[src/rtl/rr_arb_2_1_if.sv]
// Handshake bundle between the two request sources, the arbiter and the
// downstream consumer of the 2:1 mux output.
interface rr_arb_2_1_if #(
    parameter int CNT_W = 4
) ();
    logic [1:0]       req;
    logic [1:0]       last;
    logic             out_ready;
    logic [1:0]       gnt;
    logic             sel;
    logic             out_valid;
    logic [CNT_W-1:0] beat_cnt;

    // Sources and consumer side.
    modport master (
        output req, last, out_ready,
        input  gnt, sel, out_valid, beat_cnt
    );

    // Arbiter side.
    modport slave (
        input  req, last, out_ready,
        output gnt, sel, out_valid, beat_cnt
    );
endinterface

[src/rtl/rr_arb_2_1.sv]
// Two-source round-robin arbiter driving the select of the downstream 2:1 mux.
// Grants are locked per burst, bounded by HOLD_MAX beats when the other side waits.
module rr_arb_2_1 #(
    parameter int HOLD_MAX = 8,
    parameter int CNT_W    = 4
) (
    input  logic          clk,
    input  logic          rst,
    rr_arb_2_1_if.slave   bus
);
    typedef enum logic [1:0] {
        S_IDLE   = 2'd0,
        S_GRANT0 = 2'd1,
        S_GRANT1 = 2'd2
    } state_t;

    localparam logic [CNT_W-1:0] CNT_MAX = CNT_W'(HOLD_MAX - 1);

    state_t           r_state;
    logic             r_ptr;
    logic [CNT_W-1:0] r_cnt;
    logic             r_sel;

    state_t           w_state_nxt;
    logic             w_ptr_nxt;
    logic [CNT_W-1:0] w_cnt_nxt;
    logic             w_sel_nxt;

    logic             w_busy;
    logic             w_own;
    logic             w_own_req;
    logic             w_oth_req;
    logic             w_beat;
    logic             w_release;
    logic             w_pick;

    assign w_busy    = (r_state != S_IDLE);
    assign w_own     = (r_state == S_GRANT1);
    assign w_own_req = bus.req[w_own];
    assign w_oth_req = bus.req[~w_own];
    assign w_beat    = w_busy && w_own_req && bus.out_ready;
    // An abort needs no beat; last or the fairness limit only act on a beat.
    assign w_release = w_busy && (!w_own_req ||
                       (w_beat && (bus.last[w_own] || ((r_cnt == CNT_MAX) && w_oth_req))));
    // On abort req[own] is already low, so the pointer choice falls to the other source.
    assign w_pick    = bus.req[r_ptr] ? r_ptr : ~r_ptr;

    always_ff @(posedge clk) begin
        // NOTE: state registers use non-blocking assignment so all flops update together.
        if (rst) begin
            r_state <= S_IDLE;
            r_ptr   <= 1'b0;
            r_cnt   <= '0;
            r_sel   <= 1'b0;
        end else begin
            r_state <= w_state_nxt;
            r_ptr   <= w_ptr_nxt;
            r_cnt   <= w_cnt_nxt;
            r_sel   <= w_sel_nxt;
        end
    end

    always_comb begin
        // NOTE: defaults first so no path through this block infers a latch.
        w_state_nxt = r_state;
        w_ptr_nxt   = r_ptr;
        w_cnt_nxt   = r_cnt;
        w_sel_nxt   = r_sel;
        if (!w_busy || w_release) begin
            w_cnt_nxt = '0;
            if (bus.req == 2'b00) begin
                w_state_nxt = S_IDLE;
            end else begin
                w_state_nxt = w_pick ? S_GRANT1 : S_GRANT0;
                w_ptr_nxt   = ~w_pick;
                w_sel_nxt   = w_pick;
            end
        end else if (w_beat && (r_cnt != CNT_MAX)) begin
            w_cnt_nxt = r_cnt + CNT_W'(1);
        end
    end

    always_comb begin
        bus.gnt       = {r_state == S_GRANT1, r_state == S_GRANT0};
        bus.sel       = r_sel;
        bus.out_valid = w_busy && w_own_req;
        bus.beat_cnt  = r_cnt;
    end
endmodule

[src/flat_wrapper.sv]
// flat-port wrapper written by rule: the top's interface ports become plain ports
module rr_arb_2_1_flat 
#(
    parameter int HOLD_MAX = 8,
    parameter int CNT_W    = 4
)
  (clk, rst, bus_req, bus_last, bus_out_ready, bus_gnt, bus_sel, bus_out_valid, bus_beat_cnt);
  rr_arb_2_1_if #(.CNT_W(CNT_W)) bus_i ();
  input  logic clk;
  input  logic rst;
  input wire logic [$bits(bus_i.req)-1:0] bus_req;
  input wire logic [$bits(bus_i.last)-1:0] bus_last;
  input wire logic [$bits(bus_i.out_ready)-1:0] bus_out_ready;
  output wire logic [$bits(bus_i.gnt)-1:0] bus_gnt;
  output wire logic [$bits(bus_i.sel)-1:0] bus_sel;
  output wire logic [$bits(bus_i.out_valid)-1:0] bus_out_valid;
  output wire logic [$bits(bus_i.beat_cnt)-1:0] bus_beat_cnt;
  assign bus_i.req = bus_req;
  assign bus_i.last = bus_last;
  assign bus_i.out_ready = bus_out_ready;
  assign bus_gnt = bus_i.gnt;
  assign bus_sel = bus_i.sel;
  assign bus_out_valid = bus_i.out_valid;
  assign bus_beat_cnt = bus_i.beat_cnt;
  rr_arb_2_1 #(.HOLD_MAX(HOLD_MAX), .CNT_W(CNT_W)) u_core (.clk(clk), .rst(rst), .bus(bus_i));
endmodule
[config.mk]
export PLATFORM = asap7
export DESIGN_NAME = rr_arb_2_1_flat
export DESIGN_NICKNAME = d
export VERILOG_FILES = /design/src/rtl/rr_arb_2_1_if.sv /design/src/rtl/rr_arb_2_1.sv /design/src/flat_wrapper.sv
export SDC_FILE = /design/constraint.sdc
export NUM_CORES = 1
export LEC_CHECK = 0
export BUFFER_PORTS_ARGS = -buffer_cell BUFx4_ASAP7_75t_R
export CORE_MARGIN = 0.75
export CORE_UTILIZATION = 45
export CORNER = TC
export CTS_BUF_LIST = BUFx2_ASAP7_75t_R BUFx4_ASAP7_75t_R BUFx8_ASAP7_75t_R
export DETAILED_ROUTE_END_ITERATION = 8
export PLACE_DENSITY = 0.8
export REMOVE_ABC_BUFFERS = 1
export SYNTH_ARGS = -nofsm -noshare
export SYNTH_HDL_FRONTEND = slang
export SYNTH_SLANG_ARGS = --single-unit
[constraint.sdc]
# times in ps, capacitances in fF
create_clock -name clk -period 380 [get_ports clk]
set_input_delay 19 -clock clk [delete_from_list [all_inputs] [get_ports clk]]
set_output_delay 19 -clock clk [all_outputs]
set_load 1 [all_outputs]
# ---- Yosys cells after proc, flatten, opt, wreduce, memory -nomap -nowiden
# Cells that the tools add are included.
dict set report word_totals {
  reg_bits 8
  in_bits 7
  output_inout_bits 8
  wordCells 42
}
dict set report classes {
  addsub 1
  magnitude_cmp 3
  eq_ne 4
  mux 11
  bitwise 4
  reduce_logical 15
}
# operator count
set ops {}
lappend ops {{1-bit two-way mux} 9}
lappend ops {{1-bit logical AND} 6}
lappend ops {{1-bit by 2-bit < comparator with 1-bit output (second input constant)} 3}
lappend ops {{4-bit by 1-bit adder with 4-bit output (second input constant)} 1}
lappend ops {{4-bit by 3-bit == test with 1-bit output (second input constant)} 1}
lappend ops {{2-bit two-way mux} 2}
lappend ops {{4-bit by 3-bit inequality test with 1-bit output (second input constant)} 1}
lappend ops {{1-bit NOT} 4}
lappend ops {{1-bit logical OR} 3}
lappend ops {{2-bit by 1-bit == test with 1-bit output (second input constant)} 1}
lappend ops {{2-bit == test (second input constant)} 1}
lappend ops {{1-bit logical NOT} 2}
lappend ops {{2-bit logical NOT} 1}
lappend ops {{2-bit AND reduction} 1}
lappend ops {{2-bit nonzero test} 1}
lappend ops {{2-bit OR reduction} 1}

# ---- Longest topological paths before layout
# Gate-level depths: netlist (run 1).
dict set report logic_depth {
  ltp_word 11
  depth_mapped 5
  ltp_nobuf 5
}

# ---- Worst setup path before layout (run 1)
# Ideal clock, no wire load.
dict set report synth_path {
  path_type {flip-flop to flip-flop}
  from {reg u_core.r_state[0]}
  to {reg u_core.r_cnt[3], in the netlist u_core.bus.beat_cnt[3]}
  setup_time_ps 20.5
  t_arrival_ps 206.9
  required_ps 359.5
  slack_ps 152.6
  stages_incl_launch_ff 6
  path_buffers 0
  period_less_slack_ps 227.4
  cell_sequence {DFFHQNx1 -> INVx3 -> OA21x2 -> OA21x2 -> OAI21x1 -> AND4x2}
}
dict set report synth_via {
  elab_chain_len 10
  elab_cells_between_ends 20
  classes_between {1 x eq/ne; 6 x mux; 13 x reduce/logical}
}
# item line
set synth_lines {}
lappend synth_lines {{from (decl)} rr_arb_2_1.sv:19} ;# state_t r_state;
lappend synth_lines {{from (signal assigned)} rr_arb_2_1.sv:56} ;# r_state <= w_state_nxt;
lappend synth_lines {{2-bit == test} rr_arb_2_1.sv:38} ;# assign w_own = (r_state == S_GRANT1);
lappend synth_lines {{1-bit two-way mux, on equally long branches (2 in series)} {rr_arb_2_1.sv:39, rr_arb_2_1.sv:40}}
lappend synth_lines {{1-bit logical AND, on equally long branches} {rr_arb_2_1.sv:41, rr_arb_2_1.sv:44}}
lappend synth_lines {{1-bit logical AND or 1-bit logical OR (tied branches)} {rr_arb_2_1.sv:41, rr_arb_2_1.sv:44}}
lappend synth_lines {{1-bit logical AND} rr_arb_2_1.sv:44} ;# (w_beat && (bus.last[w_own] || ((r_cnt == CNT_MAX) && w_oth_req))));
lappend synth_lines {{1-bit logical OR} rr_arb_2_1.sv:43} ;# assign w_release = w_busy && (!w_own_req ||
lappend synth_lines {{1-bit logical AND} rr_arb_2_1.sv:43}
lappend synth_lines {{1-bit logical OR} rr_arb_2_1.sv:69} ;# if (!w_busy || w_release) begin
lappend synth_lines {{2-bit OR reduction (no line)} --}
lappend synth_lines {{to (signal assigned)} rr_arb_2_1.sv:58} ;# r_cnt <= w_cnt_nxt;
lappend synth_lines {{to (decl)} rr_arb_2_1.sv:21} ;# logic [CNT_W-1:0] r_cnt;
# Parallel ways exist; a longest one is shown, timed or not. The select of a mux whose other input is x is not followed.
# A chain may end at the register's enable or synchronous reset.

# ---- Worst setup path after layout (run 1)
dict set report layout_path {
  from {reg u_core.r_state[0]}
  to {out bus_out_valid}
}
dict set report layout_via {
  elab_chain_len 4
  elab_cells_between_ends 5
  classes_between {1 x eq/ne; 2 x mux; 2 x reduce/logical}
}
# item line
set layout_lines {}
lappend layout_lines {{2-bit == test} rr_arb_2_1.sv:38}
lappend layout_lines {{1-bit two-way mux (not written as such) (2 in series)} rr_arb_2_1.sv:39} ;# assign w_own_req = bus.req[w_own];
lappend layout_lines {{1-bit logical AND (*)} rr_arb_2_1.sv:86} ;# bus.out_valid = w_busy && w_own_req;
lappend layout_lines {{to (decl)} flat_wrapper.sv:16} ;# output wire logic [$bits(bus_i.out_valid)-1:0] bus_out_valid;
# Every way passes the cells marked *; elsewhere a longest branch is shown, timed or not. The select of a mux whose other input is x is not followed.

==> flow_results.org, run 1 <==
** Placed design
- Port buffering added 14 buffers.
- Including well taps, the total number of placed cells is 110.
- Final weighted congestion of routability-driven global placement :: 0.492
- Placed wire-length estimate :: 121 um
- DP Worst Slack :: 144 ps

** Yosys
- Sequential cells were found to cover 28.0% of the synthesized design area.
- Summing every instance area after synthesis gives 8.33 sq um.
- Register bit total from synthesis :: 8
- Synthesis Warnings :: 1
- Synth Instances :: 67
- Avg Inst Size Synth :: 0.124 sq um
- Count of distinct cell types in the synthesized netlist :: 26

** STA
- Setup-failing EPs final :: 0
- The number of failing hold endpoints at the final stage came to 0.
- At the pin with the least slew margin, the transition time is 70.9 ps.
- Max-slew headroom at the worst pin :: 77.8%
- Setup repair after global routing left no endpoint under its margin.
- Adding up every negative setup slack in the final design gives 0 ps.
- The worst path uses 62.9% of the clock period.
- Max Transition Viols Final :: 0
- Across the routed clock network, the largest skew measured is 2.37 ps.
- Highest attainable clock frequency :: 4180 MHz
- After layout, the minimum clock period comes to 239 ps.
- Post-route setup slack :: 141 ps

** Clock tree
- Resized cells post-CTS :: 0
- Buffers added to address setup during post-CTS repair amount to 0.
- TritonCTS built the clock tree.
- Num CTS Buffers :: 3
- The clock passes through at most 2 buffers.
- H-tree depth :: 1
- Clock latency reported for the late side of the worst-skew pair :: 38 ps
- Clock sinks :: 8
- Number of buffers inserted for hold repair after clock tree synthesis :: 0
- After clock tree synthesis, the clock-pin slew on the worst setup and hold paths is 17 ps.
- CTS Root Buffer Type :: BUFx2

** Setup path
- Critical Path Source Type :: flop
- Critical path data required time :: 361 ps
- In this run the worst path has a maximum fanout of 7.
- Critical Path, Cell by Cell :: AND3x4, OR2x6, BUFx4
- In this run the worst setup path begins at u_core.r_state[0]$_SDFFE_PP0P_.
- FF-to-FF Start :: u_core.r_state[0]$_SDFFE_PP0P_
- The worst setup path is of the reg2out kind.
- Data on the critical path arrives at its endpoint at 220 ps.
- In this design, the stage delay of the slowest critical-path cell is 79 ps.
- Highest-delay cell along the critical path :: DFFHQNx1
- The worst setup path is captured at a primary output.

** Min path
- Beginning of the worst hold path :: rst
- The path class of the tightest hold or removal check is in2reg.

** Outcome
- Status :: complete, no violations

** Final layout
- At the end of the flow, the number of nets in the layout was 92.
- Measured on the finished design, the core utilization comes to 62.4%.
- Final cell count without fillers :: 113
- 0 antenna diodes ended up in the layout.
- Layout Area Growth over Synthesis :: 29.4%
- Number of fill cells :: 95
- Of the cells placed in the final design, the portion with a size suffix greater than 1 is 50.6%.

** Pwr
- Leak Pwr :: 10.5 nW
- Power spread over the standard cell area amounts to 5700 mW/mm^2.
- VDD sags by at most 1480 uV.
- Final Total Pwr :: 0.0614 mW

** Die
- From bottom edge to top edge, the die measures 5.80 um.
- Initial core utilization :: 48.2%
- After floorplanning, the core was sized to cover 17.3 sq um.
- 15 I/O pins were placed.
- Die X :: 5.80 um
- Row generation in the floorplan step produced 15 rows.
- The floorplan step defined a die boundary enclosing 33.7 sq um.

** Run
- Across the run, the number of max-cap violations was 0.

** Route
- TritonRoute pass-1 iters :: 2
- Drt drc :: 0
- The count of nets left with antenna violations once routing finished came out at 0.
- After detailed routing, the average wire length per cell comes to 1.30 um.
- After detailed routing, the number of vias per cell comes to 5.80.
- The routed layout has 655 vias.
- The routed design has 147 um of wire.
- First-iteration detailed-routing DRC count :: 14

** Global routing
- Summed over all layers, the global routing overflow is 0.
- First-pass GRT wire length :: 254 um
- For this run, the total global-route usage over all layers was measured as 5.95%.
- Maximum number of pins on one net before global-route repair :: 8
- The via count of the first global-routing pass came to 630.
state kept, by name, summed over array words and instances (netlist names):
register and flops:
u_core.r_ptr 1, u_core.bus.sel 1, u_core.r_state 2, u_core.bus.beat_cnt 4
final cells by class:
cell class                      count  area, sq um  share of cell area, %
Multi-Input combinational cell     45         5.21                   48.3
Inverter                           13        0.714                   6.63
Timing Repair Buffer               14         1.43                   13.3
Clock buffer                        3        0.219                   2.03
Tap cell                           30        0.875                   8.12
Sequential cell                     8         2.33                   21.7
layer usage:
metal | track usage (%) | routed length [um]
M7 | 0 | 0
M4 | 2.39 | 12
M2 | 11.9 | 55
M3 | 11.5 | 70
M6 | 0 | 0
M5 | 3.41 | 8
cell usage after synthesis (all sizes together):
cell type | instances | area share [%]
INV | 13 | 8.6
DFFHQN | 8 | 28
AND3 | 7 | 8.8
OA211 | 7 | 9.8
NOR2 | 4 | 4.2
AND2 | 3 | 3.9
AO21 | 3 | 3.2
OA21 | 3 | 3.7
OAI21 | 3 | 4.2
OR2 | 3 | 4.2
XNOR2 | 3 | 6.1
NAND2 | 2 | 2.1
OAI22 | 2 | 3.5
AND4 | 1 | 1.4
AO221 | 1 | 1.8
AOI21 | 1 | 1.4
BUF | 1 | 0.88
OA22 | 1 | 1.8
OA31 | 1 | 2.6
power by group:
group	switching [mW]	internal, mW
clock network	0.00871	0.00809
logic	0.00697	0.00905
registers	0.00184	0.0267
final timing paths:
check,endpoint,slack (ps),cells past startpoint
setup / recovery,bus_out_valid,141,3
hold / removal,u_core.bus.sel$_SDFFE_PP0P_,18,3
setup reg to reg,u_core.bus.beat_cnt[3]$_SDFFE_PP0P_,147,5
hold reg to reg,u_core.bus.sel$_SDFFE_PP0P_,74,2
layout by cell type (no fill, tap or decap):
cell / synthesis / routed
BUFx4: 0 / 14
INVx2: 1 / 1
INVx6: 1 / 1
BUFx2: 1 / 3
INVx3: 2 / 2
OA31x2: 1 / 1
AND3x1: 6 / 6
OR2x6: 1 / 1
INVx1: 9 / 9
AND2x4: 1 / 1
AO221x1: 1 / 1
AND4x2: 1 / 1
OAI21x1: 3 / 3
OA211x2: 7 / 7
DFFHQNx1: 8 / 8
XNOR2x2: 1 / 1
AO21x1: 3 / 3
AOI21x1: 1 / 1
AND3x4: 1 / 1
OAI22x1: 2 / 2
NAND2x1: 2 / 2
OA22x2: 1 / 1
AND2x2: 2 / 2
OA21x2: 3 / 3
NOR2x1: 4 / 4
XNOR2x1: 2 / 2
OR2x2: 2 / 2
critical path, delay by kind of cell, from the launching register on:
kind | cells | cell delay, ps
buffers and inverters | 1 | 25
flip-flops | 1 | 79
AND/OR/NAND/NOR | 2 | 76
stage by stage:
| step | area (sq um) | hold slack (ps) |
|---|---|---|
| after floorplan | 8.25 | 32.2 |
| after global placement | 10.6 | 60.1 |
| after detailed placement | 10.6 | 60.9 |
| after CTS | 10.8 | 18.1 |
| after global routing | 10.8 | 18.2 |
| final | 10.8 | 18.0 |
cell families after synthesis:
logic type                after synthesis  share of synthesized area [%]
AOI/OAI and AO/OA                      22                           31.9
xor gates and xnor gates                3                           6.13
and+or+nand+nor                        20                           24.5
DFF                                     8                           28.0
buffers and inverters                  14                           9.46
(Power assumes the default switching activity.)
==> run 2: changes to the inputs <==
PLACE_DENSITY = 0.82   (was 0.8)
clock period = 200 ps   (was 380 ps; I/O delays follow)
==> run 2 against run 1 <==
Effect of this change:
- the run now ends with setup timing unresolved
- die area unchanged
- critical path depth up 2
- cell count is 13% higher
- power rose by 110%
- count of clock-buffer cells in the layout unchanged
- global-route usage grew 0.77 points
- worst hold slack got worse by 8.0 ps
- sequential share of layout area decreased by 2.6 points
- combinational power rose by 150%
==> flow_results.org, run 2 (synthesis gave the netlist of run 1 again) <==
** Setup path
- Largest incremental delay on the critical path :: 61 ps (was 79 ps)
- Class of the most critical setup path :: reg2reg (was reg2out)
- The family with the most delay on the worst path was compound AO/OA/AOI/OAI gates (was flip-flops).
- Worst EP arrival :: 249 ps (was 220 ps)
- Critical Path, Cell by Cell: BUFx3, OA21x2, OA21x2, OAI21x1, AND4x2 (was AND3x4, OR2x6, BUFx4).
- Highest-delay cell along the critical path :: DFFHQNx1 (unchanged)
- The cell that appears most often on the critical path is OA21x2.
- The critical path endpoint category is a flop (was primary output).
- Critical Path Source Type :: flop (unchanged)
- Number of buffer and inverter instances along the worst setup path :: 1 (unchanged)
- The worst path required time is 226 ps (was 361 ps).
- The largest fanout on the critical path was 6 (was 7).

** Route
- The via count is 718 (was 655).
- Wirelength per Cell :: 1.41 um (was 1.30 um)
- The ratio of routed vias to standard cells came to 5.61 (was 5.80).
- The number of design-rule violations left by the first detailed-router iteration was 12 (was 14).
- Drt drc :: 0 (unchanged)
- The number of iterations in the first detailed-routing pass came to 3 (was 2).
- Post-detailed-route count of antenna-violating nets :: 0 (unchanged)
- Total detailed-routing wirelength :: 181 um (was 147 um)

** Die
- The number of top-level pins came to 15 (unchanged).
- The core outline area came to 17.3 sq um (unchanged).
- The die boundary height came to 5.80 um (unchanged).
- The effective utilization at floorplan is 48.2% (unchanged).
- Floorplan die area :: 33.7 sq um (unchanged)
- Site Rows :: 15 (unchanged)
- The die boundary width was 5.80 um (unchanged).

** Clock tree
- The clock slew at the register clock pins of the worst setup and hold paths came to 17 ps (about the same).
- The maximum clock path buffer count was 2 (unchanged).
- The CTS tree was built (unchanged).
- The clock buffer count from CTS is 3 (unchanged).
- Clock sinks :: 8 (unchanged)
- Clock latency reported for the late side of the worst-skew pair :: 38 ps (about the same)
- H-tree depth :: 1 (unchanged)
- The cell chosen for the clock root was BUFx2 (unchanged).

** Placed design
- Final weighted congestion of routability-driven global placement :: 0.494 (was 0.492)
- The placed cell count is 123 (was 110).
- Count of input and output buffers :: 14 (unchanged)
- The cell area reported after detailed placement is 11.7 sq um (was 10.6 sq um).
- DP Worst Slack :: -28.6 ps (was 144 ps)
- The half-perimeter wire length after detailed placement was 139 um (was 121 um).

** Final layout
- Number of diodes added for antenna fixing :: 0 (unchanged)
- The share of layout cells above drive strength 1 was 59.2% (was 50.6%).
- Leading cell types in the layout, fill and taps excluded :: BUFx4 (13), BUFx3 (13), INVx1 (9) (was BUFx4 (14), INVx1 (9), DFFHQNx1 (8))
- Number of flip-flops in the largest register :: 4 (unchanged)
- Final cell count without fillers :: 128 (was 113)
- Fin util :: 71.3% (was 62.4%)
- Final standard cell area without fillers :: 12.3 sq um (was 10.8 sq um)
- The area added between synthesis and finish is 48.0% (was 29.4%).
- Net count of the finished layout :: 107 (was 92)

** Run
- Maxcap violations :: 0 (unchanged)

** Pwr
- Final Total Pwr :: 0.126 mW (was 0.0614 mW)
- The worst voltage drop across the vdd grid was 2620 uV (was 1480 uV).
- Leak Pwr :: 13.8 nW (was 10.5 nW)
- Power per cell area :: 10200 mW/mm^2 (was 5700 mW/mm^2)

** Outcome
- Status :: finished, violations left (was complete, no violations)
- Violations in the final reports :: setup timing

** STA
- Setup repair after global routing missed its margin :: yes (was no)
- The final critical-path setup slack was -22.7 ps (was 141 ps).
- The number of failing hold endpoints at the final stage was 0 (unchanged).
- The worst hold slack across all endpoints was 9.94 ps (was 18.0 ps).
- Max Transition Viols Final :: 0 (unchanged)
- Max-slew headroom at the worst pin :: 84.6% (was 77.8%)
- Transition time of the tightest slew-check pin :: 49.4 ps (was 70.9 ps)
- Timing would allow up to 4490 MHz.
- Final Critical Period :: 223 ps
- Of the available clock period, the critical path in the final layout requires 111%.
- The clock tree skew after final layout was 2.28 ps (was 2.37 ps).
- The setup-violating endpoint count in the final report is 10 (was 0).
- Total negative setup slack :: -143 ps (was 0 ps)

** Global routing
- First-pass GRT wire length :: 283 um (was 254 um)
- Global routing usage summed across all routing layers :: 6.73% (was 5.95%)
- Residual overflow from global routing :: 0 (unchanged)
- Number of global-route vias before repair :: 735 (was 630)
- The pin count of the biggest net entering global routing came to 8 (unchanged).

** Min path
- The path type of the worst min-delay path is in2reg (unchanged).
## run 2: changes by cell type in the layout (fill, tap and decap cells not counted)
cell	before	now
AND2x2	2	1
DFFHQNx1	8	7
BUFx4	14	13
DFFHQNx2	0	1
BUFx6f	0	3
BUFx3	0	13
AND2x4	1	2
## run 2: worst paths after layout
path / slack [ps] / cells past startpoint / endpoint / startpoint
setup reg to reg: -23 / 5 / u_core.bus.beat_cnt[3]$_SDFFE_PP0P_ / u_core.r_state[1]$_SDFFE_PP0P_
hold reg to reg: 75 / 2 / u_core.bus.sel$_SDFFE_PP0P_ / u_core.bus.sel$_SDFFE_PP0P_
hold / removal: 10 / 3 / u_core.r_ptr$_SDFFE_PP0P_ / rst
setup / recovery: -23 / 5 / u_core.bus.beat_cnt[3]$_SDFFE_PP0P_ / u_core.r_state[1]$_SDFFE_PP0P_
## run 2: report_power, final
part	internal [mW]	switching [mW]	leakage (nW)
Clock	0.0154	0.0172	0.205
Combinational	0.0231	0.0162	11.7
Sequential	0.0509	0.00314	1.83
## run 2: metal layers
metal  up-vias  part of all wire (%)  wire length (um)  track usage (%)
M1         290                     -                 -                -
M6           0                     0                 0                0
M7           -                     0                 0                0
M4          12                   5.5                10             1.26
M5           0                   3.9                 7             3.54
M2         381                    36                65             12.6
M3          35                    54                97             15.1
## run 2: what timing repair did
action,in CTS,in global routing
setup endpoints to repair,9,11
resized for setup,3,3
hold buffers,0,0
setup buffers,1,1
pin swaps,5,3
## run 2: layout make-up
class                           instances  area [sq um]
Clock buffer                            3         0.219
Fill cell                              88          4.96
Inverter                               13         0.714
Multi-Input combinational cell         45          5.26
Sequential cell                         8          2.35
Tap cell                               30         0.875
Timing Repair Buffer                   29          2.90
## run 2: worst min-delay path, delay by kind of cell
family | cells | cell delay, ps
AOI/OAI and AO/OA | 1 | 9
and+or+nand+nor | 1 | 20
buffers and inverters | 1 | 22
==> run 3: changes to the inputs <==
PLACE_DENSITY = 0.71   (was 0.82)
==> run 3 against run 2 <==
Effect of this change:
- the run still ends with setup timing unresolved
- die area unchanged
- worst hold slack got worse by 0.49 ps
- non-clock buffer count decreased by 4
- register-to-register slack about the same
- fmax decreased by 0.64%
- critical path type unchanged
- critical endpoint unchanged
==> flow_results.org, run 3 (synthesis gave the netlist of run 1 again) <==
** Outcome
- Status: finished, violations left (unchanged).
- Violations in the final reports :: setup timing (unchanged)

** Clock tree
- The count of H-tree levels built during CTS is 1 (unchanged).
- The clock insertion delay at the later pin of the skew report is 38 ps (about the same).
- The number of clock sinks was 8 (unchanged).
- The clock buffer count from CTS was 3 (unchanged).
- The cell chosen for the clock root is BUFx2 (unchanged).
- Maximum count of clock buffers along a single path :: 2 (unchanged)
- The count of buffers added by post-CTS timing repair for setup is 0 (was 1).
- The clock slew at the register clock pins of the worst setup and hold paths was 17 ps (about the same).
- CTS tree :: built (unchanged)

** Placed design
- The placed cell count came to 121 (was 123).
- The half-perimeter wire length after detailed placement is 128 um (was 139 um).
- Final weighted congestion of routability-driven global placement :: 0.502 (was 0.494)
- Count of input and output buffers :: 14 (unchanged)
- The pre-CTS setup slack came to -30.2 ps (was -28.6 ps).
- The cell area reported after detailed placement is 11.5 sq um (was 11.7 sq um).

** Run
- Maxcap violations :: 0 (unchanged)

** Global routing
- The via count of the first global-routing pass is 656 (was 735).
- The first-pass GRT wire length is 269 um (was 283 um).
- Global routing usage summed across all routing layers :: 6.24% (was 6.73%)
- Residual overflow from global routing :: 0 (unchanged)
- The pin count of the biggest net entering global routing came to 8 (unchanged).

** Setup path
- The startpoint of the most critical setup path was u_core.r_state[1]$_SDFFE_PP0P_ (unchanged).
- Kind of end point of the critical path :: flop (unchanged)
- The reg2reg setup slack is -24 ps (was -23 ps).
- The worst path required time was 228 ps (was 226 ps).
- Worst EP arrival :: 252 ps (was 249 ps)
- The largest fanout on the critical path was 7 (was 6).
- The source of the worst register-to-register timing path is u_core.r_state[1]$_SDFFE_PP0P_ (unchanged).
- The kind of start point of the critical path is a flop (unchanged).
- Class of the most critical setup path :: reg2reg (unchanged)

** Route
- Highest routed metal layer :: M5 (unchanged)
- The via count is 692 (was 718).
- Wirelength per Cell :: 1.26 um (was 1.41 um)
- Post-detailed-route count of antenna-violating nets :: 0 (unchanged)
- Drt drc :: 0 (unchanged)
- M3 wire len :: 70 um (was 97 um)
- The detailed-routing wirelength on M2 is 66 um (was 65 um).
- First-iteration detailed-routing DRC count :: 3 (was 12)
- The ratio of routed vias to standard cells was 5.58 (was 5.61).
- Total detailed-routing wirelength :: 156 um (was 181 um)
- M4 WL post-DR :: 11 um (was 10 um)
- The number of iterations in the first detailed-routing pass was 2 (was 3).

** Pwr
- Leak Pwr :: 12.6 nW (was 13.8 nW)
- IR Drop Worst-Case VDD :: 2870 uV (was 2620 uV)
- Power per cell area :: 10300 mW/mm^2 (was 10200 mW/mm^2)

** Die
- The die boundary width is 5.80 um (unchanged).
- The core outline area came to 17.3 sq um (unchanged).
- Floorplan die area :: 33.7 sq um (unchanged)
- I/O pin count :: 15 (unchanged)
- The standard-cell row count is 15 (unchanged).
- Initial core utilization :: 48.2% (unchanged)
- The die boundary height came to 5.80 um (unchanged).

** STA
- Max Transition Viols Final :: 0 (unchanged)
- Highest attainable clock frequency :: 4460 MHz (was 4490 MHz)
- The worst hold slack across all endpoints is 9.44 ps (was 9.94 ps).
- The setup-violating endpoint count in the final report was 9 (was 10).
- The clock period minus final worst setup slack came to 224 ps (was 223 ps).
- The ratio of final minimum period to clock period came to 112% (was 111%).
- Setup repair after global routing missed its margin :: yes (unchanged)
- The final critical-path setup slack was -24.1 ps (was -22.7 ps).
- The slew at the pin closest to its max-slew limit came to 49.6 ps (was 49.4 ps).
- The clock tree skew after final layout was 2.06 ps (was 2.28 ps).
- Total negative setup slack :: -131 ps (was -143 ps)
- Max-slew headroom at the worst pin :: 84.5% (was 84.6%)
- The number of failing hold endpoints at the final stage came to 0 (unchanged).

** Final layout
- The area added between synthesis and finish is 41.7% (was 48.0%).
- Ratio of cells with drive above 1 in the final layout :: 57.4% (was 59.2%)
- Net count of the finished layout :: 103 (was 107)
- Most frequent standard cell in the layout excluding fill and tap cells :: BUFx4
- The number of flip-flops under the largest register name is 4 (unchanged).
- Multi-input gate area in the final layout :: 5.21 sq um (was 5.26 sq um)
- The final standard cell area without fillers came to 11.8 sq um (was 12.3 sq um).
- Leading cell types in the layout, fill and taps excluded: BUFx4 (13), BUFx3 (11), INVx1 (9) (was BUFx4 (13), BUFx3 (13), INVx1 (9)).
- Number of fill cells :: 108 (was 88)
- Footprint of the flip-flops and latches :: 2.35 sq um (unchanged)
- The antenna diode count was 0 (unchanged).
- Final cell count without fillers :: 124 (was 128)

** Min path
- The critical hold path startpoint is rst (unchanged).
- The path type of the worst min-delay path was in2reg (unchanged).
-- run 3: cell types whose count changed in the layout (fill, tap and decap cells not counted) --
cell and change:
BUFx3 -2, AND2x4 -1, BUFx6f -2, AND2x2 +1
-- run 3: layout make-up --
type	instances	share of cell area [%]
Tap cell	30	7.42
Inverter	13	6.06
Clock buffer	3	1.85
Multi-Input combinational cell	45	44.1
Timing Repair Buffer	25	20.6
Sequential cell	8	19.9
-- run 3: path summary, 6_finish.rpt --
check                                         to  depth (start not counted)
max reg2reg  u_core.bus.beat_cnt[3]$_SDFFE_PP0P_                          5
max          u_core.bus.beat_cnt[3]$_SDFFE_PP0P_                          5
min reg2reg          u_core.bus.sel$_SDFFE_PP0P_                          2
min               u_core.r_state[1]$_SDFFE_PP0P_                          3
-- run 3: critical path, cell delays in order, from the launching register on --
cell and delay (ps):
DFFHQNx1 67, INVx3 20, AND3x4 35, OAI22x1 21
OAI21x1 29, AND4x2 40
-- run 3: report_power, final --
group	switching, mW	leakage [nW]	internal, mW
clock	0.0168	0.205	0.0154
combinational	0.0146	10.5	0.0204
sequential	0.00315	1.83	0.0509
total	0.0346	12.6	0.0868
-- run 3: metal layers --
metal | global-route usage (%) | vias up
M1 | - | 282
M3 | 11.3 | 33
M5 | 3.41 | 0
M6 | 0 | 0
M7 | 0 | -
M4 | 2.14 | 12
M2 | 13.9 | 365
-- run 3: timing repair --
| item | in CTS | in global routing |
|---|---|---|
| pin swaps | 3 | 2 |
| hold buffers | 0 | 0 |
| endpoints found under the setup margin | 9 | 9 |
| resized for setup | 3 | 0 |
-- run 3: metrics by stage --
stage          power (mW)  util [%]
6_report            0.121      68.3
5_1_grt             0.126      68.3
4_1_cts             0.122      68.3
2_1_floorplan      0.0764         -
3_3_place_gp       0.0898      66.7
3_5_place_dp       0.0899      66.7
